--- src/rtl/booth_shift_multiplier.sv ---
// booth_shift_multiplier
// Sequential shift-add multiplier retiring one multiplier bit per clock.
// signed_mode=0 runs plain unsigned shift-add; signed_mode=1 runs radix-2
// Booth on two's-complement operands. The product is held in {A,Q} and
// stays there after done until the next accepted start.

module booth_shift_multiplier #(
   parameter int N = 8
) (
   input  logic           clock,
   input  logic           n_reset,
   input  logic           start,
   input  logic           signed_mode,
   input  logic [N-1:0]   M,
   input  logic [N-1:0]   Qin,
   output logic [2*N-1:0] AQ,
   output logic           busy,
   output logic           done
);

   localparam int CW = $clog2(N + 1);

   localparam logic [1:0] IDLE = 2'd0;
   localparam logic [1:0] RUN  = 2'd1;
   localparam logic [1:0] DONE = 2'd2;

   logic [1:0]    state;
   logic [N-1:0]  m_reg;
   logic          mode_reg;
   logic [N-1:0]  a_reg;
   logic [N-1:0]  q_reg;
   logic          qm1;
   logic [CW-1:0] count;

   logic [N:0]    a_x;
   logic [N:0]    m_x;
   logic [N:0]    sum;
   logic [N-1:0]  a_nxt;
   logic [N-1:0]  q_nxt;
   logic          qm1_nxt;

   // One add-and-shift step. The sum is formed one bit wider than A; its top
   // bit is the unsigned carry or the signed extension bit, and it becomes
   // A's new MSB after the right shift, so no separate C/ext flop is needed.
   always_comb begin
      a_x     = mode_reg ? {a_reg[N-1], a_reg} : {1'b0, a_reg};
      m_x     = mode_reg ? {m_reg[N-1], m_reg} : {1'b0, m_reg};
      sum     = a_x;
      if (!mode_reg) begin
         if (q_reg[0]) sum = a_x + m_x;
      end else begin
         case ({q_reg[0], qm1})
            2'b01:   sum = a_x + m_x;
            2'b10:   sum = a_x - m_x;
            default: sum = a_x;
         endcase
      end
      a_nxt   = sum[N:1];
      q_nxt   = {sum[0], q_reg[N-1:1]};
      qm1_nxt = q_reg[0];
   end

   // Control FSM and datapath registers; reset abandons any operation.
   always_ff @(posedge clock or negedge n_reset) begin
      if (!n_reset) begin
         state    <= IDLE;
         m_reg    <= '0;
         mode_reg <= 1'b0;
         a_reg    <= '0;
         q_reg    <= '0;
         qm1      <= 1'b0;
         count    <= '0;
      end else begin
         case (state)
            IDLE, DONE: begin
               if (start) begin
                  m_reg    <= M;
                  mode_reg <= signed_mode;
                  a_reg    <= '0;
                  q_reg    <= Qin;
                  qm1      <= 1'b0;
                  count    <= CW'(N);
                  state    <= RUN;
               end else begin
                  state    <= IDLE;
               end
            end
            RUN: begin
               a_reg <= a_nxt;
               q_reg <= q_nxt;
               qm1   <= qm1_nxt;
               count <= count - CW'(1);
               if (count == CW'(1)) state <= DONE;
            end
            default: state <= IDLE;
         endcase
      end
   end

   assign AQ   = {a_reg, q_reg};
   assign busy = (state == RUN);
   assign done = (state == DONE);

endmodule

--- config.mk ---
export PLATFORM = asap7
export DESIGN_NAME = booth_shift_multiplier
export DESIGN_NICKNAME = d
export VERILOG_FILES = /design/src/rtl/booth_shift_multiplier.sv
export SDC_FILE = /design/constraint.sdc
export NUM_CORES = 1
export LEC_CHECK = 0
export ABC_CLOCK_PERIOD_IN_PS = 410
export BUFFER_PORTS_ARGS = -buffer_cell BUFx2_ASAP7_75t_R
export CAP_MARGIN = 40
export CORE_ASPECT_RATIO = 0.9
export CORE_UTILIZATION = 59
export CORNER = TC
export CTS_CLUSTER_DIAMETER = 25
export CTS_CLUSTER_SIZE = 12
export DETAILED_ROUTE_END_ITERATION = 16
export GPL_TIMING_DRIVEN = 0
export PLACE_DENSITY = 0.82
export SLEW_MARGIN = 20
export SYNTH_ARGS = -nofsm -noshare
export SYNTH_HDL_FRONTEND = slang
export SYNTH_SLANG_ARGS = --single-unit
--- constraint.sdc ---
# times in ps, capacitances in fF
create_clock -name clock -period 410 [get_ports clock]
set_input_delay 82 -clock clock [delete_from_list [all_inputs] [get_ports clock]]
set_output_delay 82 -clock clock [all_outputs]
set_load 2 [all_outputs]
==> reports/results.ini, run 1 <==
[clock_network]
numClockSinks = 32
worst_skew_pair.late_latency_ps = 53
htree_levels = 2
clock_pin_transition_on_the_worst_setup_and_hold_timing_paths_ps = 34
clock_tree.root_cell = BUFx2_ASAP7_75t_R
cts_hold_buffers = 0
post_cts.repair.setup_buffers = 0
ctsLongestPathBuffers = 2
cts_buffers = 5
cts_resized = 0
tritoncts = built

[synth]
synth_largest_type_area_fraction_pct = 30.6
top_area_cells_in_the_synthesized_netlist = DFFASRHQNx1_ASAP7_75t_R 31%, AO21x1_ASAP7_75t_R 6.6%, XNOR2x2_ASAP7_75t_R 4.9%, AND2x2_ASAP7_75t_R 4.0%, NOR2x1_ASAP7_75t_R 4.0%
postSynthAreaPerCell_um2 = 0.134
synth-seq-cells = 32
postSynth.topFlopCell = DFFASRHQNx1_ASAP7_75t_R
post_synthesis_cell_area_um2 = 39.6
netlist_instances = 296
register_area_share_after_synthesis_pct = 30.6
yosys.cell_types.count = 48
yosysTopAreaCell = DFFASRHQNx1_ASAP7_75t_R
synth_common_cells = 32 x DFFASRHQNx1_ASAP7_75t_R, 31 x INVx1_ASAP7_75t_R, 30 x AO21x1_ASAP7_75t_R
async_reset_ff_share_pct = 100
post-synth-top-count-cell = DFFASRHQNx1_ASAP7_75t_R
yosysWarningCount = 1

[power_and_ir_drop]
peak_supply_drop_mv = 5.80
total_leakage_power_nw = 30.5
powerDensity_nw_per_um2 = 22000
finalPower_mw = 1.01

[global_routing]
grt_max_degree = 33
global_route_wire_length_before_repair_um = 1310
first_global_vias = 2776
globalRouteTotalUtil_pct = 9.80
grt_remaining_overflow = 0

[timing]
min_period_ps = 387
timing.setup.tns_ps = 0
final-setup-viol-count = 0
final_max_slew_viol_count = 0
tightest_slew_ps = 145
final-hold-violation-count = 0
worst_hold_check_slack_ps = 44.0
grt_setup_unrepaired = false
final.setup_skew_ps = 4.42
timing.fmax_mhz = 2580
max_slew_margin_pct = 54.5
setup_slack_ps = 22.6
final_min_period_over_clock_period_pct = 94.5

[setup_path]
cp.required_ps = 447
cp_max_fo = 8
reg2reg_slack_ps = 23
crit_arrival_ps = 425
worstSetupPathType = flip-flop to flip-flop
timing.rr.start = a_reg[1]
worst_setup_path_end_kind = flip-flop
reg2regPathDepth = 9
crit-reg2reg-capture = a_reg[7]
critical_path.startpoint_type = flip-flop

[placed_design]
port_buffers = 37
placedCellCount = 420
dp_slack_ps = 32.5
place_congestion = 0.560
postPlaceCellArea_um2 = 45.3
dp_hpwl_um = 616

[final_layout]
fin_util_pct = 70.9
num-nets-final = 393
layout-drive-gt1-share_pct = 39.5
stdcell_count = 428
final.fill_count = 343
areaGrowthSynthToFinish_pct = 16.1
fin_area_um2 = 46.0
count_of_antenna_diodes_in_the_layout = 0

[hold_path]
hold_depth = 2
min_delay_worst_endpoint = m_reg[6]
hold_path.class = input pin to flip-flop
worst_hold_startpoint = M[6]

[die]
floorplan.io_pins = 38
die_outline_area_um2 = 104
dieWidth_um = 10.6
dieHeight_um = 9.78
initial_core_util_pct = 61.1
floorplan.rows = 28
coreArea_um2 = 64.9

[routing]
routed_wire_length_on_m4_um = 105
m3_routed_length_um = 399
post_drt_via_cell_ratio = 7.33
router_iterations_before_antenna_repair = 3
detail-route-antenna-nets = 0
post_drt_wl_per_cell_um = 1.93
drt_drc_violations_left = 0
routedLengthm2_um = 296
dr_total_vias = 3138
drt_iter0_drc = 115
drt-total-wl_um = 826

[status]
result_of_the_run = finished clean

[job]
max_cap_violations = 0

==> logic make-up after synthesis <==
kind of cell / synth area share [%]
compound gates: 28.1
xor+xnor: 8.20
fa+ha+maj: 3.68
buf+inv: 9.08
flops: 30.6
other cells: 0.110
simple gates: 20.2
==> cell type report <==
| class | instances | area [µm²] | area share, % |
|---|---|---|---|
| repair buffers | 37 | 2.70 | 5.86 |
| clock buffers | 7 | 0.612 | 1.33 |
| flip-flops and latches | 32 | 12.1 | 26.4 |
| well taps | 56 | 1.63 | 3.55 |
| tie cells | 32 | 1.40 | 3.04 |
| multi-input cells | 208 | 23.9 | 51.9 |
| plain buffers | 21 | 2.06 | 4.47 |
| clock inverters | 1 | 0.0875 | 0.190 |
| inverters | 34 | 1.55 | 3.36 |
==> cell usage in the layout (no fill, tap or decap), types with 2 or more instances in the layout <==
cell type                instances
NOR2x1_ASAP7_75t_R              18
OR2x2_ASAP7_75t_R                7
AND2x2_ASAP7_75t_R              18
NAND2x1_ASAP7_75t_R              9
INVx2_ASAP7_75t_R                2
OR3x1_ASAP7_75t_R                9
BUFx4f_ASAP7_75t_R               3
OA21x2_ASAP7_75t_R               9
BUFx3_ASAP7_75t_R                2
OAI21x1_ASAP7_75t_R              5
OA211x2_ASAP7_75t_R              9
NOR3x1_ASAP7_75t_R               2
OA31x2_ASAP7_75t_R               3
XNOR2x1_ASAP7_75t_R              3
AOI211x1_ASAP7_75t_R             3
AO32x1_ASAP7_75t_R              12
OAI22x1_ASAP7_75t_R              2
INVx1_ASAP7_75t_R               31
MAJx2_ASAP7_75t_R                8
BUFx8_ASAP7_75t_R                2
BUFx2_ASAP7_75t_R               54
AO22x1_ASAP7_75t_R               4
AO221x1_ASAP7_75t_R              9
FAx1_ASAP7_75t_R                 2
BUFx6f_ASAP7_75t_R               3
DFFASRHQNx1_ASAP7_75t_R         32
NAND3x1_ASAP7_75t_R              2
AOI22x1_ASAP7_75t_R              2
AO21x1_ASAP7_75t_R              30
XOR2x2_ASAP7_75t_R               5
XNOR2x2_ASAP7_75t_R             12
AND3x1_ASAP7_75t_R              12
TIEHIx1_ASAP7_75t_R             32
==> critical path, cell delays in order (launching register included) <==
cell,delay (ps)
DFFASRHQNx1_ASAP7_75t_R,93
INVx1_ASAP7_75t_R,44
FAx1_ASAP7_75t_R,37
MAJx2_ASAP7_75t_R,38
MAJx2_ASAP7_75t_R,33
OR3x1_ASAP7_75t_R,28
OA211x2_ASAP7_75t_R,41
XNOR2x1_ASAP7_75t_R,14
AND2x2_ASAP7_75t_R,21
OA22x2_ASAP7_75t_R,21
==> power breakdown <==
group,internal (mW),leakage [nW],switching [mW]
Clock,0.0241,0.750,0.0341
Sequential,0.156,5.46,0.0366
Combinational,0.376,24.2,0.384
==> worst max-delay path by stage <==
stage               depth (start not counted)      from  endpoint  slack (ps)
floorplan                                   9  a_reg[1]  a_reg[7]          47
global placement                            9  a_reg[1]  a_reg[7]          35
detailed placement                          9  a_reg[1]  a_reg[5]          32
CTS                                         9  a_reg[1]  a_reg[7]          25
global route                                9  a_reg[1]  a_reg[7]          15
finish                                      9  a_reg[1]  a_reg[7]          23
==> metal layers <==
metal  vias up  global-route usage [%]  share of wire [%]
M2        1714                    23.8                 36
M4          30                    2.44                 13
M5           0                    2.43                3.0
M6           0                       0                  0
M3         242                    19.2                 48
M7           -                       0                  0
M1        1152                       -                  -
Power figures use the tool's default switching activity.
==> run 2: changes to the inputs <==
- ABC_AREA: not set -> 1
- CORE_UTILIZATION: 59 -> 60
- PLACE_DENSITY: 0.82 -> 0.83
==> run 2 against run 1 <==
Net effect: register-to-register slack improved by 32 ps; flip-flop and latch count unchanged; area after synthesis grew 6.7%; critical endpoint unchanged; wire length is 5.7% higher; setup slack better by 32 ps; critical path depth grew 2; highest routed layer unchanged; critical path type unchanged; core utilization shrank 0.28 points; clock skew up 1.6 ps.
==> reports/results.ini, run 2 <==
[setup_path]
cp.required_ps = 442  ; was 447 ps
crit-reg2reg-capture = a_reg[7]  ; unchanged
timing.critical_path.cells = INVx2 -> FAx1 -> INVx1 -> AO21x1 -> AOI21x1 -> INVx1 -> NAND2x1 -> NAND3x1 -> AOI21x1 -> OAI21x1 -> NAND2x2  ; was INVx1 -> FAx1 -> MAJx2 -> MAJx2 -> OR3x1 -> OA211x2 -> XNOR2x1 -> AND2x2 -> OA22x2
slowest_cell_on_the_critical_path = DFFASRHQNx1_ASAP7_75t_R  ; unchanged
reg2reg_slack_ps = 54  ; was 23 ps
timing.rr.start = a_reg[1]  ; unchanged
crit_arrival_ps = 388  ; was 425 ps
worstSetupPathType = flip-flop to flip-flop  ; unchanged
slowest_stage_delay_cp_ps = 91  ; was 93 ps
critical_path.startpoint_type = flip-flop  ; unchanged
setup.worst_path.end = a_reg[7]  ; unchanged
worst_setup_path_startpoint = a_reg[1]  ; unchanged
cp_max_fo = 9  ; was 8
worst_setup_path_end_kind = flip-flop  ; unchanged
reg2regPathDepth = 11  ; was 9

[routing]
routedLengthm2_um = 322  ; was 296 µm
m3_routed_length_um = 432  ; was 399 µm
drt-total-wl_um = 873  ; was 826 µm
dr_total_vias = 3280  ; was 3138
post_drt_via_cell_ratio = 6.85  ; was 7.33
detail-route-antenna-nets = 0  ; unchanged
drt_drc_violations_left = 0  ; unchanged
drt_iter0_drc = 89  ; was 115
router_iterations_before_antenna_repair = 4  ; was 3
routed_wire_length_on_m4_um = 95  ; was 105 µm
post_drt_wl_per_cell_um = 1.82  ; was 1.93 µm

[placed_design]
place_congestion = 0.584  ; was 0.560
port_buffers = 36  ; was 37
postPlaceCellArea_um2 = 48.0  ; was 45.3 µm²
dp_hpwl_um = 687  ; was 616 µm

[final_layout]
multiInputGateArea_um2 = 26.1  ; was 23.9 µm²
num-nets-final = 442  ; was 393
fin_area_um2 = 48.7  ; was 46.0 µm²
final.fill_count = 387  ; was 343
layout_commonest_cell = BUFx2_ASAP7_75t_R  ; unchanged
ff_latch_area_um2 = 12.1  ; unchanged
areaGrowthSynthToFinish_pct = 15.1  ; was 16.1%
layout-drive-gt1-share_pct = 28.7  ; was 39.5%
count_of_antenna_diodes_in_the_layout = 0  ; unchanged
final_cell_mix = 51 x BUFx2_ASAP7_75t_R, 44 x INVx1_ASAP7_75t_R, 38 x NOR2x1_ASAP7_75t_R, 34 x NAND2x1_ASAP7_75t_R  ; was 54 x BUFx2_ASAP7_75t_R, 32 x DFFASRHQNx1_ASAP7_75t_R, 32 x TIEHIx1_ASAP7_75t_R, 31 x INVx1_ASAP7_75t_R, 30 x AO21x1_ASAP7_75t_R

[timing]
final_min_period_over_clock_period_pct = 86.8  ; was 94.5%
grt_setup_unrepaired = false  ; unchanged
final-hold-violation-count = 0  ; unchanged
final-setup-viol-count = 0  ; unchanged
final.setup_skew_ps = 6.07  ; was 4.42 ps
timing.fmax_mhz = 2810  ; was 2580 MHz
tightest_slew_ps = 148  ; was 145 ps
final_max_slew_viol_count = 0  ; unchanged
min_period_ps = 356  ; was 387 ps
max_slew_margin_pct = 53.6  ; was 54.5%
timing.setup.tns_ps = 0  ; unchanged

[synth]
synth-seq-cells = 32  ; unchanged
synth_common_cells = 44 x INVx1_ASAP7_75t_R, 38 x NOR2x1_ASAP7_75t_R, 34 x NAND2x1_ASAP7_75t_R  ; was 32 x DFFASRHQNx1_ASAP7_75t_R, 31 x INVx1_ASAP7_75t_R, 30 x AO21x1_ASAP7_75t_R
postSynthAreaPerCell_um2 = 0.122  ; was 0.134 µm²
register_area_share_after_synthesis_pct = 28.7  ; was 30.6%
post-synth-top-count-cell = INVx1_ASAP7_75t_R  ; was DFFASRHQNx1_ASAP7_75t_R
netlist_instances = 346  ; was 296
async_reset_ff_share_pct = 100  ; unchanged
synth_largest_type_area_fraction_pct = 28.7  ; was 30.6%
yosysWarningCount = 1  ; unchanged
top_area_cells_in_the_synthesized_netlist = DFFASRHQNx1_ASAP7_75t_R 29%, NOR2x1_ASAP7_75t_R 7.9%, OAI21x1_ASAP7_75t_R 7.2%, NAND2x1_ASAP7_75t_R 7.0%, AO21x1_ASAP7_75t_R 4.6%  ; was DFFASRHQNx1_ASAP7_75t_R 31%, AO21x1_ASAP7_75t_R 6.6%, XNOR2x2_ASAP7_75t_R 4.9%, AND2x2_ASAP7_75t_R 4.0%, NOR2x1_ASAP7_75t_R 4.0%
yosys.cell_types.count = 34  ; was 48
yosysTopAreaCell = DFFASRHQNx1_ASAP7_75t_R  ; unchanged
post_synthesis_cell_area_um2 = 42.3  ; was 39.6 µm²
postSynth.topFlopCell = DFFASRHQNx1_ASAP7_75t_R  ; unchanged

[clock_network]
cts_buffers = 5  ; unchanged
post_cts.repair.setup_buffers = 0  ; unchanged
cts_hold_buffers = 0  ; unchanged
tritoncts = built  ; unchanged
htree_levels = 2  ; unchanged
worst_skew_pair.late_latency_ps = 52  ; was 53 ps
numClockSinks = 32  ; unchanged
clock_pin_transition_on_the_worst_setup_and_hold_timing_paths_ps = 32  ; was 34 ps
cts_resized = 0  ; unchanged
clock_tree.root_cell = BUFx2_ASAP7_75t_R  ; unchanged
ctsLongestPathBuffers = 2  ; unchanged

[global_routing]
first_global_vias = 2995  ; was 2776
global_route_wire_length_before_repair_um = 1400  ; was 1310 µm
globalRouteTotalUtil_pct = 10.1  ; was 9.80%
grt_max_degree = 33  ; unchanged
grt_remaining_overflow = 0  ; unchanged

[die]
dieWidth_um = 10.9  ; was 10.6 µm
initial_core_util_pct = 61.4  ; was 61.1%
floorplan.rows = 29  ; was 28
floorplan.io_pins = 38  ; unchanged
die_outline_area_um2 = 108  ; was 104 µm²
dieHeight_um = 9.97  ; was 9.78 µm
coreArea_um2 = 68.9  ; was 64.9 µm²

[status]
result_of_the_run = finished clean  ; unchanged

[job]
max_cap_violations = 0  ; unchanged

[hold_path]
hold_path.class = input pin to flip-flop  ; unchanged

[run 2: how the worst min path moves through the flow]
stage              from        to  slack [ps]  cells after the start
2_1_floorplan   n_reset  a_reg[0]          61                      0
3_3_place_gp   count[2]  count[2]          72                      2
3_5_place_dp   count[2]  count[2]          73                      2
4_1_cts            M[2]  m_reg[2]          45                      2
5_1_grt            M[5]  m_reg[5]          41                      2
6_report           M[2]  m_reg[2]          45                      2
[run 2: final cells by class]
| type | count | area share, % |
|---|---|---|
| Clock buffer | 7 | 1.32 |
| Inverter | 55 | 5.33 |
| Multi-Input combinational cell | 241 | 53.6 |
| Timing Repair Buffer | 36 | 5.39 |
| Sequential cell | 32 | 24.9 |
| Clock inverter | 1 | 0.150 |
| Buffer | 17 | 2.96 |
| Tie cell | 32 | 2.88 |
| Tap cell | 58 | 3.47 |
[run 2: routing by layer]
layer	up-vias	global-route usage (%)	share of wire, %
M1	1244	-	-
M4	31	2.37	11
M5	0	1.88	2.6
M6	0	0	0
M7	-	0	0
M2	1776	23.8	37
M3	229	20.7	49
[run 2: stage by stage]
stage | setup slack [ps] | hold WS, ps | std cells | util (%)
after floorplan | 82.3 | 60.8 | 377 | -
after global placement | 65.3 | 71.9 | 471 | 69.6
after detailed placement | 60.5 | 72.9 | 471 | 69.6
after CTS | 56.1 | 44.6 | 479 | 70.6
after global routing | 40.9 | 41.2 | 479 | 70.6
final | 54.3 | 44.6 | 479 | 70.6
[run 2: kinds of logic (layout without fill, tap and decap cells)]
group | count (synthesis) | in the layout | synth area share (%)
AO/OA/AOI/OAI | 102 | 102 | 27.4
XOR/XNOR | 14 | 14 | 5.31
adder cells (fa/ha/maj) | 3 | 3 | 1.28
buffers and inverters | 72 | 116 | 9.55
flip-flops | 32 | 32 | 28.7
other | 1 | 32 | 0.103
AND/OR/NAND/NOR | 122 | 122 | 27.7
[run 2: critical path, delay by kind of cell, from the launching register on]
kind	cells	cell delay, ps
AOI/OAI and AO/OA	4	87
adders and majority gates	1	31
buffers and inverters	3	76
DFF	1	91
and+or+nand+nor	3	47
Power of run 2 is not shown: default switching activity piles up to over one toggle a cycle in this logic, so the estimate is an artifact.
==> run 3: changes to the inputs <==
- GPL_TIMING_DRIVEN: 0 -> not set
- PLACE_DENSITY: 0.83 -> not set
- PLACE_DENSITY_LB_ADDON: not set -> 0.25
==> run 3 against run 2 <==
Net effect: global-route usage is 0.26 points lower; sequential share of layout area is 0.44 points higher; hold slack better by 0.11 ps; die area stayed put; critical path depth is 8 lower; via count is 3.7% lower.
==> reports/results.ini, run 3 (synthesis results as in run 2) <==
[timing]
min_period_ps = 354  ; was 356 ps
timing.fmax_mhz = 2830  ; was 2810 MHz
grt_setup_unrepaired = false  ; unchanged
final_max_slew_viol_count = 0  ; unchanged
tightest_slew_ps = 144  ; was 148 ps
max_slew_margin_pct = 55.1  ; was 53.6%
final-hold-violation-count = 0  ; unchanged
final_min_period_over_clock_period_pct = 86.3  ; was 86.8%
worst_hold_check_slack_ps = 44.7  ; was 44.6 ps
timing.setup.tns_ps = 0  ; unchanged
final.setup_skew_ps = 4.50  ; was 6.07 ps
final-setup-viol-count = 0  ; unchanged

[setup_path]
slowest_stage_delay_cp_ps = 103  ; was 91 ps
critical_path.startpoint_type = flip-flop  ; unchanged
worst-path-stages = 3  ; was 11
crit-reg2reg-capture = a_reg[7]  ; unchanged
path_delay_family = flip-flops  ; unchanged
reg2reg_slack_ps = 57  ; was 54 ps
reg2regPathDepth = 11  ; unchanged
cp.required_ps = 328  ; was 442 ps
cp_max_fo = 12  ; was 9
timing.rr.start = a_reg[1]  ; unchanged
slowest_cell_on_the_critical_path = DFFASRHQNx1_ASAP7_75t_R  ; unchanged
crit_arrival_ps = 272  ; was 388 ps
worstSetupPathType = flip-flop to primary output  ; was flip-flop to flip-flop
timing.critical_path.cells = INVx1 -> NOR2x1 -> BUFx2  ; was INVx2 -> FAx1 -> INVx1 -> AO21x1 -> AOI21x1 -> INVx1 -> NAND2x1 -> NAND3x1 -> AOI21x1 -> OAI21x1 -> NAND2x2
crit_buf_inv = 2  ; was 3
worst_setup_path_end_kind = primary output  ; was flip-flop
setup.worst_path.end = done  ; was a_reg[7]
worst_setup_path_startpoint = state[0]  ; was a_reg[1]

[global_routing]
grt.m4_usage_pct = 2.04  ; was 2.37%
global_route_wire_length_before_repair_um = 1370  ; was 1400 µm
use_m3_pct = 19.5  ; was 20.7%
first_global_vias = 2928  ; was 2995
grt.m2_usage_pct = 23.7  ; was 23.8%
grt.busiest_layer = M2  ; unchanged
globalRouteTotalUtil_pct = 9.81  ; was 10.1%
grt_remaining_overflow = 0  ; unchanged
grt_max_degree = 33  ; unchanged

[routing]
post_drt_wl_per_cell_um = 1.80  ; was 1.82 µm
post_drt_via_cell_ratio = 6.73  ; was 6.85
drt_iter0_drc = 46  ; was 89
router_iterations_before_antenna_repair = 4  ; unchanged
dr_total_vias = 3158  ; was 3280
detail-route-antenna-nets = 0  ; unchanged
drt_drc_violations_left = 0  ; unchanged
drt-total-wl_um = 843  ; was 873 µm

[placed_design]
place_congestion = 0.557  ; was 0.584
port_buffers = 37  ; was 36
dp_hpwl_um = 663  ; was 687 µm
postPlaceCellArea_um2 = 47.1  ; was 48.0 µm²

[clock_network]
clock_tree.root_cell = BUFx2_ASAP7_75t_R  ; unchanged
ctsLongestPathBuffers = 2  ; unchanged
numClockSinks = 32  ; unchanged
tritoncts = built  ; unchanged
htree_levels = 2  ; unchanged
clock_pin_transition_on_the_worst_setup_and_hold_timing_paths_ps = 33  ; was 32 ps
worst_skew_pair.late_latency_ps = 52  ; about the same
cts_resized = 0  ; unchanged
cts_hold_buffers = 0  ; unchanged
post_cts.repair.setup_buffers = 0  ; unchanged
cts_buffers = 5  ; unchanged

[hold_path]
hold_path.class = input pin to flip-flop  ; unchanged

[die]
coreArea_um2 = 68.9  ; unchanged
dieWidth_um = 10.9  ; unchanged
floorplan.rows = 29  ; unchanged
floorplan.io_pins = 38  ; unchanged
initial_core_util_pct = 61.4  ; unchanged
die_outline_area_um2 = 108  ; unchanged
dieHeight_um = 9.97  ; unchanged

[final_layout]
layout_commonest_cell = INVx1_ASAP7_75t_R  ; was BUFx2_ASAP7_75t_R
num-nets-final = 432  ; was 442
final_cell_mix = 44 x INVx1_ASAP7_75t_R, 43 x BUFx2_ASAP7_75t_R, 38 x NOR2x1_ASAP7_75t_R, 34 x NAND2x1_ASAP7_75t_R  ; was 51 x BUFx2_ASAP7_75t_R, 44 x INVx1_ASAP7_75t_R, 38 x NOR2x1_ASAP7_75t_R, 34 x NAND2x1_ASAP7_75t_R
fin_area_um2 = 47.8  ; was 48.7 µm²
layout-drive-gt1-share_pct = 27.0  ; was 28.7%
count_of_antenna_diodes_in_the_layout = 0  ; unchanged
areaGrowthSynthToFinish_pct = 13.1  ; was 15.1%

[status]
result_of_the_run = finished clean  ; unchanged

[job]
max_cap_violations = 0  ; unchanged

-- run 3: worst min-delay path by stage --
stage	from	endpoint	slack, ps	depth (start not counted)
after detailed placement	count[2]	count[2]	73	2
after CTS	M[5]	m_reg[5]	44	2
after global placement	count[2]	count[2]	72	2
after global routing	M[2]	m_reg[2]	41	2
after floorplan	n_reset	a_reg[0]	61	0
final	M[5]	m_reg[5]	45	2
-- run 3: worst reg2reg max path, stage by stage, from the launching register on --
cell,delay (ps)
DFFASRHQNx1_ASAP7_75t_R,90
INVx2_ASAP7_75t_R,40
FAx1_ASAP7_75t_R,31
INVx1_ASAP7_75t_R,19
AO21x1_ASAP7_75t_R,25
AOI21x1_ASAP7_75t_R,32
INVx1_ASAP7_75t_R,19
NAND2x1_ASAP7_75t_R,21
NAND3x1_ASAP7_75t_R,14
AOI21x1_ASAP7_75t_R,15
OAI21x1_ASAP7_75t_R,17
NAND2x2_ASAP7_75t_R,12
-- run 3: metrics by stage --
stage	utilization, %	setup slack, ps	instances
global route	69.4	45.9	469
finish	69.4	56.1	469
floorplan	-	82.3	377
CTS	69.4	55.3	469
global placement	68.4	71.9	461
detailed placement	68.4	62.9	461
-- run 3: cell type report --
cell class,count,area [µm²]
Multi-Input combinational cell,241,26.1
Fill cell,379,21.1
Sequential cell,32,12.1
Timing Repair Buffer,43,3.22
Inverter,55,2.60
Tap cell,58,1.69
Tie cell,32,1.40
Clock buffer,7,0.642
Clock inverter,1,0.0729
-- run 3: metal layers --
metal,wire (µm),vias to the layer above
M7,0,-
M6,0,0
M5,28,0
M4,101,31
M3,396,233
M2,316,1671
M1,-,1223
Power of run 3 is left out for the same reason.
